### config.mk
export PLATFORM = ihp-sg13g2
export DESIGN_NAME = gan_batch_sched
export DESIGN_NICKNAME = d
export VERILOG_FILES = /design/src/rtl/gan_batch_sched.sv
export SDC_FILE = /design/constraint.sdc
export NUM_CORES = 1
export LEC_CHECK = 0
export ABC_AREA = 1
export BUFFER_PORTS_ARGS = -buffer_cell sg13g2_buf_2
export CAP_MARGIN = 20
export CORE_MARGIN = 20
export CORE_UTILIZATION = 40
export DETAILED_ROUTE_END_ITERATION = 7
export SETUP_SLACK_MARGIN = 0.1
export SYNTH_ARGS = -nofsm -noshare
export SYNTH_HDL_FRONTEND = slang
export SYNTH_SLANG_ARGS = --single-unit
export TNS_END_PERCENT = 1
### constraint.sdc
create_clock -name clk -period 0.9 [get_ports clk]
set_input_delay 0.045 -clock clk [delete_from_list [all_inputs] [get_ports clk]]
set_output_delay 0.045 -clock clk [all_outputs]
set_load 0.005 [all_outputs]
### src/rtl/gan_batch_sched.sv
// gan_batch_sched: queues noise pairs and runs them one at a time through a GAN engine,
// returning each discriminator verdict (or a timeout) over a ready/valid result port.
module gan_batch_sched #(
    parameter int FIFO_DEPTH  = 4,
    parameter int TIMEOUT_CYC = 255
) (
    input  logic                        clk,
    input  logic                        rst_n,
    input  logic                        in_valid,
    output logic                        in_ready,
    input  logic [15:0]                 in_noise0,
    input  logic [15:0]                 in_noise1,
    output logic                        eng_start,
    output logic [15:0]                 eng_noise0,
    output logic [15:0]                 eng_noise1,
    input  logic                        eng_done,
    input  logic [15:0]                 eng_prob,
    output logic                        out_valid,
    input  logic                        out_ready,
    output logic [15:0]                 out_prob,
    output logic                        out_real,
    output logic                        out_timeout,
    output logic                        busy,
    output logic [$clog2(FIFO_DEPTH):0] count
);
    localparam int AW = $clog2(FIFO_DEPTH);
    localparam int CW = AW + 1;
    localparam int TW = $clog2(TIMEOUT_CYC + 1);

    typedef enum logic [1:0] {IDLE, LAUNCH, WAIT, HOLD} state_t;

    state_t          state_q, state_d;
    logic [31:0]     mem_q [FIFO_DEPTH];
    logic [AW-1:0]   wr_ptr_q, rd_ptr_q;
    logic [CW-1:0]   count_q, count_d;
    logic [TW-1:0]   tmr_q, tmr_d;
    logic [15:0]     n0_q, n1_q, prob_q, prob_d;
    logic            real_q, real_d, tmo_q, tmo_d;
    logic            push, pop;

    assign in_ready    = count_q < CW'(FIFO_DEPTH);
    assign push        = in_valid && in_ready;
    // The head is popped on the edge entering LAUNCH so operands are valid alongside eng_start.
    assign pop         = (state_q == IDLE) && (count_q != '0);
    assign count_d     = count_q + CW'(push) - CW'(pop);
    assign eng_start   = state_q == LAUNCH;
    assign out_valid   = state_q == HOLD;
    assign busy        = state_q != IDLE;
    assign count       = count_q;
    assign eng_noise0  = n0_q;
    assign eng_noise1  = n1_q;
    assign out_prob    = prob_q;
    assign out_real    = real_q;
    assign out_timeout = tmo_q;

    always_comb begin
        state_d = state_q;
        tmr_d   = tmr_q;
        prob_d  = prob_q;
        real_d  = real_q;
        tmo_d   = tmo_q;
        unique case (state_q)
            IDLE:   state_d = (count_q != '0) ? LAUNCH : IDLE;
            LAUNCH: begin
                tmr_d   = '0;
                state_d = WAIT;
            end
            WAIT: begin
                if (eng_done) begin
                    prob_d  = eng_prob;
                    real_d  = $signed(eng_prob) > 16'sh4000;
                    tmo_d   = 1'b0;
                    state_d = HOLD;
                end else begin
                    tmr_d = tmr_q + 1'b1;
                    if (tmr_q == TW'(TIMEOUT_CYC - 1)) begin
                        prob_d  = '0;
                        real_d  = 1'b0;
                        tmo_d   = 1'b1;
                        state_d = HOLD;
                    end
                end
            end
            HOLD:   state_d = out_ready ? IDLE : HOLD;
            default: state_d = IDLE;
        endcase
    end

    always_ff @(posedge clk or negedge rst_n) begin
        if (!rst_n) begin
            state_q  <= IDLE;
            wr_ptr_q <= '0;
            rd_ptr_q <= '0;
            count_q  <= '0;
            tmr_q    <= '0;
            n0_q     <= '0;
            n1_q     <= '0;
            prob_q   <= '0;
            real_q   <= 1'b0;
            tmo_q    <= 1'b0;
        end else begin
            state_q  <= state_d;
            count_q  <= count_d;
            tmr_q    <= tmr_d;
            prob_q   <= prob_d;
            real_q   <= real_d;
            tmo_q    <= tmo_d;
            if (push) wr_ptr_q <= wr_ptr_q + 1'b1;
            if (pop) begin
                rd_ptr_q <= rd_ptr_q + 1'b1;
                {n0_q, n1_q} <= mem_q[rd_ptr_q];
            end
        end
    end

    always_ff @(posedge clk) begin
        if (push) mem_q[wr_ptr_q] <= {in_noise0, in_noise1};
    end
endmodule

==> impl_results.md, run 1 <==
- Status: finished, violations left
- Violated checks: fanout limit, setup timing
- Slew @ Worst Pin: 0.317 ns
- Grt Metal4 use: 0%
- Die height: 239 um
- RSZ-0062 raised after global routing: true
- Grt Metal2 use: 18.0%
- # H-tree levels: 5
- Worst setup EP type: flip-flop
- Clock Latency Late Sink: 0.37 ns
- Hold Violations, Final: 0
- Worst-path cell chain: inv_2, nand2_2, inv_4, nand3_1, buf_4, buf_16, buf_8, o21ai_1
- # diodes: 0
- DRT iter0 DRCs: 258
- CP bufs+invs: 5
- Max-Cap Viols: 0
- Chip Width: 239 um
- Layout Utilization: 57.1%
- Final worst path period share: 105%
- Post-Syn Area: 15900 um^2
- DIE AREA: 57200 um^2
- Final WL: 30.9 mm
- DR vias: 7089
- Max-slew headroom: 87.4%
- Metal3 GRT Util: 11.1%
- Top cell family by delay on the critical path: buffers and inverters
- Ys flop type: dfrbpq_1
- Core area: 39100 um^2
- Netlist cell types: 26
- Routed Antenna Nets: 0
- Startpoint type of the worst setup path: flip-flop
- Largest net degree at the start of global routing: 17
- PnR Total Power: 37800 uW
- DR WL Metal4: 442 um
- DRT Pass-1 Iters: 4
- Avg Cell Area, Syn: 17.3 um^2
- PortBufs: 109
- Metal3 WL: 13.1 mm
- Hold Crit Class: in -> reg
- Area grow syn2layout: 40.6%
- Nets: 1407
- Clk buf depth: 3
- Area occupied by multi-input gates: 5180 um^2
- Clock Sink Count: 195
- Row count: 52
- Max-slew violations: 0
- Vias in the first global route: 7359
- N_taps: 0
- Gpl congestion: 0.513
- Fmax: 1.05 GHz
- DP Worst Slack: -0.181 ns
- DRC: 0
- Max rail drop VDD: 68.5 mV
- Critical path class: reg -> reg
- CP arrival: 1.19 ns
- Slowest cell on crit path: dfrbpq_2
- Gr ovfl total: 0
- PwrDens: 1690 nW/um^2
- Critical path fanouts, max: 8
- Max-fanout violation count: 1
- Flip-flop and latch area: 9560 um^2
- IO Pins: 110
- CTS tree: built
- Crit path time final: 0.948 ns
- Reg clk slew, reported paths: 0.03 ns
- Layout cell share with drive strength beyond 1: 23.5%
- Mapped Cells: 916
- CP required: 1.14 ns
- GRT Resource Usage Total: 7.10%
- Starting Density: 40.7%
- Fillers: 2067
- Most Used Layer, Global Route: Metal2
- Initial antenna violation count: 0
- Setup-violating endpoint count in the final report: 146
- #FFs+latches synth: 195
- Clock skew after layout: 0.00563 ns
- Setup WS post-layout: -0.0482 ns
- Leakage: 1.23 uW
- Post-DP HPWL: 22.8 mm
- First-pass GRT wire length: 48.3 mm
- Total CTS buffers: 49
- Synth warnings: 1
- Routed vias/inst: 5.23
- Root buf cell: buf_8
- CP max stage delay: 0.19 ns
- Metal2 Routed Length: 17.3 mm
- WL/cell: 22.8 um
- Seq/Total Area, Yosys: 60.2%
==> final cells by class <==
cell class                      instances  share of cell area, %
Multi-Input combinational cell        561                   23.2
Sequential cell                       195                   42.8
Clock buffer                           50                   6.77
Inverter                              102                   2.61
Tie cell                              128                   4.16
Clock inverter                          3                 0.0732
Timing Repair Buffer                  317                   20.3
==> placed cells by master, fill, tap and decap left out <==
cell / n
o21ai_1: 242
dfrbpq_1: 189
nand2_1: 153
buf_2: 134
tiehi: 128
inv_1: 98
buf_8: 83
dlygate4sd3_1: 51
buf_1: 48
nor2_1: 41
mux2_1: 32
buf_16: 31
a21oi_1: 29
buf_4: 20
nand2_2: 18
a21oi_2: 10
nand3_1: 9
nor2_2: 6
dfrbpq_2: 6
inv_4: 4
inv_2: 3
nand4_1: 3
nand2b_1: 3
xnor2_1: 3
nor4_1: 3
nor2b_1: 2
nor2b_2: 2
nor3_1: 2
nor3_2: 2
xor2_1: 1
==> per-layer routing <==
metal,vias to the layer above,share of wire [%]
Metal1,3908,-
Metal2,3110,56
Metal3,71,42
Metal4,0,1.4
Metal5,-,0
==> synth_stat cells (all sizes together), types with 4 or more instances <==
| master | instances | share of area [%] |
|---|---|---|
| a21oi | 39 | 2.3 |
| buf | 57 | 4.4 |
| dfrbpq | 195 | 60 |
| nor2b | 4 | 0.27 |
| nor3 | 4 | 0.23 |
| o21ai | 242 | 14 |
| mux2 | 32 | 3.7 |
| inv | 102 | 3.6 |
| nor2 | 47 | 2.2 |
| nand3 | 9 | 0.51 |
| nand2 | 171 | 7.9 |
==> final timing paths <==
check / start / slack, ns / to / depth (start not counted)
setup / recovery: count[2]$_DFF_PN0_ / -0.05 / mem_q[0][9]$_DFFE_PP_ / 8
hold / removal: in_valid / 0.06 / wr_ptr_q[0]$_DFFE_PN0P_ / 5
setup reg to reg: count[2]$_DFF_PN0_ / -0.05 / mem_q[0][9]$_DFFE_PP_ / 8
hold reg to reg: mem_q[0][28]$_DFFE_PP_ / 0.28 / mem_q[0][28]$_DFFE_PP_ / 2
max in group asynchronous: rst_n / 0.20 / out_prob[11]$_DFFE_PN0P_ / 5
min in group asynchronous: rst_n / 0.31 / count[1]$_DFF_PN0_ / 2
==> worst min-delay path, stage by stage <==
cell	delay, ns
buf_2	0.07
nand2_2	0.05
buf_1	0.07
buf_1	0.09
xnor2_1	0.06
==> flip-flops by register name (all words and copies together), names as in the netlist <==
register     count
mem_q          128
eng_noise0      16
eng_noise1      16
out_prob        16
tmr_q            8
count            3
rd_ptr_q         2
state_q          2
wr_ptr_q         2
out_real         1
out_timeout      1
==> report_power, final <==
part	internal, uW	switching [uW]	total, uW
Sequential	17300	1350	18600
Clock	5300	2630	7930
Combinational	6010	5230	11200
Total	28600	9210	37800
==> metrics by stage <==
| stage | TNS (ns) | cells | hold WS (ns) | instance area (um^2) |
|---|---|---|---|---|
| detailed placement | -5.14 | 1238 | 0.202 | 18900 |
| finish | -2.71 | 1356 | 0.0582 | 22300 |
| global route | -13.36 | 1356 | 0.0688 | 22300 |
| CTS | -0.893 | 1352 | 0.0337 | 21800 |
| floorplan | 0 | 1043 | 0.119 | 16900 |
| global placement | -2.44 | 1236 | 0.202 | 18900 |
==> kinds of logic after synthesis <==
logic type      count (synthesis)  share of synthesized area, %
buf+inv                       159                          7.99
other cells                     1                        0.0457
compound gates                281                          16.1
xor+xnor                        4                         0.366
mux                            32                          3.66
simple gates                  244                          11.7
flops                         195                          60.2
==> what timing repair did <==
item | in CTS | in global routing
pin swaps | 20 | 11
hold buffers | 51 | 0
setup buffers | 10 | 4
hold endpoints to repair | 150 | 0
resized for setup | 67 | 55
endpoints found under the setup margin | 198 | 207
Note: power is estimated with default switching activity, not from simulation.
==> run 2, diff against run 1 <==
--- a/config.mk
+++ b/config.mk
@@ -10,8 +10,8 @@
 export CAP_MARGIN = 20
 export CORE_MARGIN = 20
 export CORE_UTILIZATION = 40
+export CTS_BUF_LIST = sg13g2_buf_8
 export DETAILED_ROUTE_END_ITERATION = 7
-export SETUP_SLACK_MARGIN = 0.1
 export SYNTH_ARGS = -nofsm -noshare
 export SYNTH_HDL_FRONTEND = slang
 export SYNTH_SLANG_ARGS = --single-unit
==> run 2 against run 1 <==
Effect of this change: the run still ends with fanout limit, setup timing unresolved; power decreased by 6.5%; combinational power down 8%; sequential power barely moved; global-route usage is 0.11 points lower; largest cell class unchanged; largest power group unchanged.
==> impl_results.md, run 2 (synthesis gave the netlist of run 1 again) <==
- Status: finished, violations left
- Violated checks: fanout limit, setup timing
- Max rail drop VDD: 20.3 mV (-70%)
- Root buf cell: buf_8
- Vias in the first global route: 7483 (+1.7%)
- DR WL Metal4: 322 um (-27%)
- RSZ-0062 raised after global routing: true
- Most frequent cells in the layout: o21ai_1 (242), dfrbpq_1 (187), nand2_1 (158)
- Max-Cap Viols: 0 (unchanged)
- Startpoint type of the worst setup path: flip-flop
- Nets: 1397 (-0.71%)
- Worst-path cell chain: inv_2, nand2_2, buf_1, buf_1, buf_2, nand3_1, a21oi_2, nand2_1, a21oi_1
- WL/cell: 22.4 um (-1.7%)
- Hold Slack: 0.0112 ns (-0.0470 ns)
- DRC: 0 (unchanged)
- Setup-violating endpoint count in the final report: 133 (-8.9%)
- Reg clk slew, reported paths: 0.03 ns (about the same)
- Fillers: 2100 (+1.6%)
- Gr ovfl total: 0 (unchanged)
- Worst R2R End: count[2]$_DFF_PN0_
- Clk buf depth: 3 (unchanged)
- Clock Sink Count: 195 (unchanged)
- PortBufs: 109 (unchanged)
- Layout cell share with drive strength beyond 1: 22.1% (-1.4 points)
- Row count: 52 (unchanged)
- DRT iter0 DRCs: 239 (-7.4%)
- Hold Crit Class: in -> reg
- Gpl congestion: 0.512 (-0.33%)
- PwrDens: 1640 nW/um^2 (-2.8%)
- Routed vias/inst: 5.25 (+0.50%)
- R2R Setup Slk: -0.09 ns (-0.05 ns)
- Max reg flops: 128 (unchanged)
- Final WL: 30.1 mm (-2.5%)
- DR vias: 7067 (-0.31%)
- DIE AREA: 57200 um^2 (unchanged)
- Clock skew after layout: 0.00726 ns (+0.00163 ns)
- Commonest non-fill, non-tap cell in the layout: o21ai_1
- Slowest cell on crit path: dfrbpq_2
- Critical path class: reg -> reg
- Start point of the worst hold path: in_noise0[0]
- # diodes: 0 (unchanged)
- Metal3 WL: 13.2 mm (+1.1%)
- Leakage: 1.27 uW (+2.8%)
- Routed Antenna Nets: 0 (unchanged)
- Clock Latency Late Sink: 0.31 ns (-0.06 ns)
- Worst setup EP type: flip-flop
- DRT Pass-1 Iters: 4 (unchanged)
- Die height: 239 um (unchanged)
- Most used cell, CP: buf_1
- Initial antenna violation count: 0 (unchanged)
- Hold Violations, Final: 0 (unchanged)
- Top cell family by delay on the critical path: buffers and inverters
- Chip Width: 239 um (unchanged)
- Max-slew violations: 0 (unchanged)
- Max-fanout violation count: 1 (unchanged)
- N_taps: 0 (unchanged)
- First-pass GRT wire length: 47.8 mm (-1.2%)
- Final worst path period share: 111% (+5.2 points)
- Core area: 39100 um^2 (unchanged)
- CP required: 1.08 ns (-0.06 ns)
- Largest register by flop count: mem_q
- Starting Density: 40.7% (unchanged)
- Setup WS post-layout: -0.0948 ns (-0.0465 ns)
- Hold Crit Endpoint: mem_q[0][16]$_DFFE_PP_
- GRT Resource Usage Total: 7.00% (-0.11 points)
- Reg2reg start: count[2]$_DFF_PN0_
- Post-DP HPWL: 22.2 mm (-2.4%)
- Slew @ Worst Pin: 0.185 ns (-0.132 ns)
- Metal2 Routed Length: 16.5 mm (-4.7%)
- IO Pins: 110 (unchanged)
- Crit path time final: 0.995 ns (+0.0465 ns)
- CP max stage delay: 0.19 ns (about the same)
- Hold Crit Depth: 3 (-2)
- Max-slew headroom: 92.6% (+5.3 points)
- CTS tree: built
- Total CTS buffers: 49 (unchanged)
- FF-to-FF path depth: 9 (+1)
- Area grow syn2layout: 35.3%
- Fin Setup TNS: -4.97 ns (-2.26 ns)
- CP arrival: 1.17 ns (-0.02 ns)
- Largest net degree at the start of global routing: 17 (unchanged)
- Critical path fanouts, max: 3 (-5)
- CP bufs+invs: 4 (-1)
- Fmax: 1.01 GHz (-4.7%)
- # H-tree levels: 5 (unchanged)
- DP Worst Slack: -0.0955 ns (+0.0857 ns)
run 2: changes by cell type in the layout (fill, tap and decap cells not counted), moves of 2 or more:
cell | previous run | this run
a21oi_1 | 29 | 37
a21oi_2 | 10 | 2
buf_16 | 31 | 11
buf_2 | 134 | 143
buf_4 | 20 | 18
buf_8 | 83 | 89
dfrbpq_1 | 189 | 187
dfrbpq_2 | 6 | 8
dlygate4sd3_1 | 51 | 48
inv_4 | 4 | 2
nand2_1 | 153 | 158
nand2_2 | 18 | 13
nor3_1 | 2 | 4
nor3_2 | 2 | 0
run 2: worst max-delay path by stage:
stage | startpoint | end | slack, ns | cells past startpoint
after CTS | count[2]$_DFF_PN0_ | mem_q[0][12]$_DFFE_PP_ | -0.07 | 8
after detailed placement | state_q[1]$_DFFE_PN0P_ | tmr_q[7]$_DFFE_PN0P_ | -0.1 | 8
after global placement | count[2]$_DFF_PN0_ | mem_q[1][21]$_DFFE_PP_ | -0.06 | 7
final | count[2]$_DFF_PN0_ | count[2]$_DFF_PN0_ | -0.09 | 9
after global routing | count[2]$_DFF_PN0_ | mem_q[0][5]$_DFFE_PP_ | -0.16 | 8
after floorplan | count[2]$_DFF_PN0_ | eng_noise0[0]$_DFFE_PN0P_ | 0.005 | 6
run 2: timing repair:
item / in CTS / in global routing
resized for setup: 34 / 40
endpoints found under the setup margin: 152 / 188
setup buffers: 9 / 5
pin swaps: 5 / 5
hold buffers: 48 / 0
hold endpoints to repair: 134 / 0
run 2: power by group:
group	switching [uW]	internal, uW
Sequential	1360	17300
Combinational	4920	5360
Clock	2390	4000
run 2: layer usage:
layer	GRT usage (%)	share of wire [%]
Metal5	0	0
Metal4	0	1.1
Metal3	11.4	44
Metal2	17.2	55
run 2: area by class of cell:
type	instances	area, um^2	area share (%)
tie cells	128	929	4.33
flip-flops and latches	195	9570	44.5
multi-input cells	561	5100	23.7
clock buffers	49	1160	5.38
clock inverters	3	16.3	0.0760
inverters	102	584	2.72
repair buffers	307	4130	19.2
run 2: worst min-delay path, cell delays in order:
cell	delay, ns
buf_2	0.06
inv_1	0.10
o21ai_1	0.08
run 2: stage by stage:
| step | cell area (um^2) | power, uW | util [%] | std cells |
|---|---|---|---|---|
| floorplan | 16800 | 23900 | - | 1043 |
| global placement | 18900 | 27900 | 48.4 | 1231 |
| detailed placement | 18900 | 28200 | 48.4 | 1231 |
| CTS | 21200 | 35200 | 54.2 | 1340 |
| global route | 21500 | 37300 | 55.0 | 1345 |
| finish | 21500 | 35300 | 55.0 | 1345 |
==> run 3, diff against run 2 <==
--- a/config.mk
+++ b/config.mk
@@ -5,10 +5,8 @@
 export SDC_FILE = /design/constraint.sdc
 export NUM_CORES = 1
 export LEC_CHECK = 0
-export ABC_AREA = 1
 export BUFFER_PORTS_ARGS = -buffer_cell sg13g2_buf_2
 export CAP_MARGIN = 20
-export CORE_MARGIN = 20
 export CORE_UTILIZATION = 40
 export CTS_BUF_LIST = sg13g2_buf_8
 export DETAILED_ROUTE_END_ITERATION = 7
==> run 3 against run 2 <==
Effect of this change: the run still ends with fanout limit, setup timing unresolved; sequential power about the same; first-iteration DRC count is 5.0% lower; via count decreased by 24%; synthesized area down 2.0%; global-route usage about the same; die area decreased by 5.8%; synthesized cell count down 41%; utilization is 0.58 points lower; worst setup slack improved by 0.021 ns; clock-buffer cell count did not move; sequential share of layout area increased by 1.8 points; routed wire length shrank 6.0%; largest power group unchanged.
==> impl_results.md, run 3 <==
- Slowest cell on crit path: dfrbpq_2
- Worst setup EP type: flip-flop
- Area grow syn2layout: 32.6%
- Hold Slack: 0.0426 ns (+0.0313 ns)
- Vias in the first global route: 6029 (-19%)
- CP bufs+invs: 2 (-2)
- CP arrival: 1.16 ns (about the same)
- Post-Syn Area: 15600 um^2 (-2.0%)
- Crit path time final: 0.974 ns (-0.0209 ns)
- Initial antenna violation count: 0 (unchanged)
- First-pass GRT wire length: 43.9 mm (-8.2%)
- PortBufs: 109 (unchanged)
- Avg Cell Area, Syn: 28.6 um^2 (+65%)
- Largest net degree at the start of global routing: 17 (unchanged)
- #FFs+latches synth: 195 (unchanged)
- DR WL Metal4: 278 um (-14%)
- CP required: 1.09 ns (about the same)
- Area share of the largest cell type after synthesis: 61.4% (+1.2 points)
- Max reg flops: 128 (unchanged)
- FF-to-FF path depth: 6 (-3)
- Final worst path period share: 108% (-2.3 points)
- Simple-gate area share of the yosys netlist: 4.10% (-7.6 points)
- Row count: 51 (-1.9%)
- Violated checks: fanout limit, setup timing
- Max-fanout violation count: 1 (unchanged)
- Total CTS buffers: 49 (unchanged)
- Most used cell, CP: buf_8
- Most frequent cells in the layout: dfrbpq_1 (190), mux2_1 (157), buf_2 (130)
- R2R Setup Slk: -0.07 ns (+0.02 ns)
- DR vias: 5367 (-24%)
- Post-synthesis mux area share: 26.6% (+23 points)
- Clock skew after layout: 0.00440 ns (-0.00285 ns)
- Routed Antenna Nets: 0 (unchanged)
- Setup WS post-layout: -0.0739 ns (+0.0209 ns)
- Clock Latency Late Sink: 0.31 ns (about the same)
- N_taps: 0 (unchanged)
- Metal2 Routed Length: 15.0 mm (-9.2%)
- Largest register by flop count: mem_q
- GRT Resource Usage Total: 7.01% (+0.018 points)
- PwrDens: 1590 nW/um^2 (-3.0%)
- DRC: 0 (unchanged)
- Die height: 232 um (-2.9%)
- Leakage: 1.26 uW (-0.32%)
- DP Worst Slack: -0.121 ns (-0.0254 ns)
- Reg2reg start: count[2]$_DFF_PN0_
- Worst R2R End: mem_q[1][18]$_DFFE_PP_
- Core area: 37900 um^2 (-2.9%)
- # H-tree levels: 5 (unchanged)
- Post-synth top area cell: dfrbpq_1
- Synth warnings: 1 (unchanged)
- Netlist cell types: 36 (+38%)
- Fillers: 1909 (-9.1%)
- Stages on the worst setup path: 6 (-3)
- IO Pins: 110 (unchanged)
- Slew @ Worst Pin: 0.291 ns (+0.106 ns)
- Cell area after layout: 20600 um^2 (-3.9%)
- Top cells by count, synth: dfrbpq_1 (195), mux2_1 (157), mux4_1 (32)
- Fmax: 1.03 GHz (+2.1%)
- Routed vias/inst: 5.61 (+6.8%)
- Main combinational cell family by area after synthesis: multiplexers
- Worst-path cell chain: nor2b_2, nand2_2, nor2_2, buf_8, buf_8, mux2_1
- Layout cell share with drive strength beyond 1: 26.6% (+4.5 points)
- Reg clk slew, reported paths: 0.03 ns (about the same)
- XOR/XNOR Fraction of Synth Area: 0.653% (+0.29 points)
- Fin Setup TNS: -3.78 ns (+1.20 ns)
- DRT Pass-1 Iters: 4 (unchanged)
- Chip Width: 232 um (-2.9%)
- Post-DP Area: 18400 um^2 (-2.7%)
- CP max stage delay: 0.18 ns (about the same)
- Final WL: 28.3 mm (-6.0%)
- Critical path fanouts, max: 5 (+2)
- DRT iter0 DRCs: 227 (-5.0%)
- Seq/Total Area, Yosys: 61.4% (+1.2 points)
- Count leader, synth: dfrbpq_1
- Max rail drop VDD: 27.3 mV (+34%)
- Critical path class: reg -> reg
- Nets: 1007 (-28%)
- RSZ-0062 raised after global routing: true
- CTS tree: built
- Status: finished, violations left
- Starting Density: 41.0% (+0.37 points)
- Max-slew violations: 0 (unchanged)
- Gr ovfl total: 0 (unchanged)
- Mapped Cells: 545 (-41%)
- # diodes: 0 (unchanged)
- Max-slew headroom: 88.4% (-4.2 points)
- Startpoint type of the worst setup path: flip-flop
- Crit path from: count[2]$_DFF_PN0_
- Metal3 WL: 13.0 mm (-1.8%)
- Hold Crit Class: in -> reg
- Ys flop type: dfrbpq_1
- DIE AREA: 53900 um^2 (-5.8%)
- Commonest non-fill, non-tap cell in the layout: dfrbpq_1
- Compound-Gate Fraction of Synth Area: 3.03% (-13 points)
- Clock Sink Count: 195 (unchanged)
- Hold Violations, Final: 0 (unchanged)
- Root buf cell: buf_8
- Max-Cap Viols: 0 (unchanged)
- Worst Setup EP: mem_q[1][18]$_DFFE_PP_
- Clk buf depth: 3 (unchanged)
- Top cell family by delay on the critical path: simple AND/OR/NAND/NOR gates
- Top cells by area, synth: dfrbpq_1 (61%), mux2_1 (18%), mux4_1 (7.8%), buf_8 (2.7%), a21o_1 (1.4%)
- WL/cell: 29.6 um (+32%)
- Post-DP HPWL: 20.7 mm (-6.6%)
- Gpl congestion: 0.516 (+0.80%)
- Setup-violating endpoint count in the final report: 135 (+1.5%)
[run 3: changes by cell type after synthesis, sizes merged, moves of 29 or more]
cell / previous run / this run
mux2: 32 / 161
nand2: 171 / 6
a21oi: 39 / 10
mux4: 0 / 32
nor2: 47 / 6
inv: 102 / 7
o21ai: 242 / 14
[run 3: cell families (layout without fill, tap and decap cells)]
kind of cell | count (synthesis) | in the layout
AOI/OAI and AO/OA | 43 | 43
xor gates and xnor gates | 7 | 7
buffers and inverters | 42 | 326
DFF | 195 | 195
muxes | 193 | 193
other | 1 | 128
and+or+nand+nor | 64 | 64
[run 3: worst min-delay path by stage]
stage / slack [ns] / cells past startpoint / end / start
2_1_floorplan: 0.14 / 0 / count[0]$_DFF_PN0_ / rst_n
3_3_place_gp: 0.26 / 2 / mem_q[3][15]$_DFFE_PP_ / in_noise1[15]
3_5_place_dp: 0.26 / 2 / mem_q[1][17]$_DFFE_PP_ / in_noise0[1]
4_1_cts: -0.06 / 2 / mem_q[3][22]$_DFFE_PP_ / in_noise0[6]
5_1_grt: 0.03 / 4 / tmr_q[0]$_DFFE_PN0P_ / eng_done
6_report: 0.04 / 4 / tmr_q[0]$_DFFE_PN0P_ / eng_done
[run 3: what timing repair did]
item,CTS,global route
cloned,0,0
setup buffers,3,0
pin swaps,14,9
gates resized for setup,29,11
endpoints found under the hold margin,147,4
setup endpoints to repair,189,193
hold buffers,49,1
[run 3: metrics by stage]
step                instances  util [%]  power, uW
floorplan                 672         -      23400
global placement          850      48.4      26000
detailed placement        850      48.4      26400
CTS                       955      54.2      33100
global route              956      54.4      34300
finish                    956      54.4      32900
[run 3: tightest hold or removal path, stage by stage]
cell,delay (ns)
buf_2,0.08
nor3_2,0.05
a21oi_1,0.07
o21ai_1,0.06
[run 3: power by group]
part | internal, uW | total [uW] | switching (uW)
logic | 5500 | 8240 | 2750
registers | 17000 | 18300 | 1340
clock network | 4000 | 6380 | 2380
total | 26500 | 32900 | 6460
[run 3: layout make-up]
cell class | count | area, um^2 | area share, %
Multi-Input combinational cell | 307 | 5400 | 26.2
Inverter | 7 | 43.5 | 0.211
Clock buffer | 49 | 1160 | 5.60
Tie cell | 128 | 929 | 4.50
Sequential cell | 195 | 9560 | 46.3
Timing Repair Buffer | 266 | 3530 | 17.1
Clock inverter | 4 | 21.8 | 0.105
[run 3: layer usage]
metal | track usage (%) | part of all wire (%) | up-vias
Metal1 | - | - | 2872
Metal3 | 11.6 | 46 | 55
Metal2 | 17.1 | 53 | 2440
Metal4 | 0 | 0.98 | 0
Metal5 | 0 | 0 | -
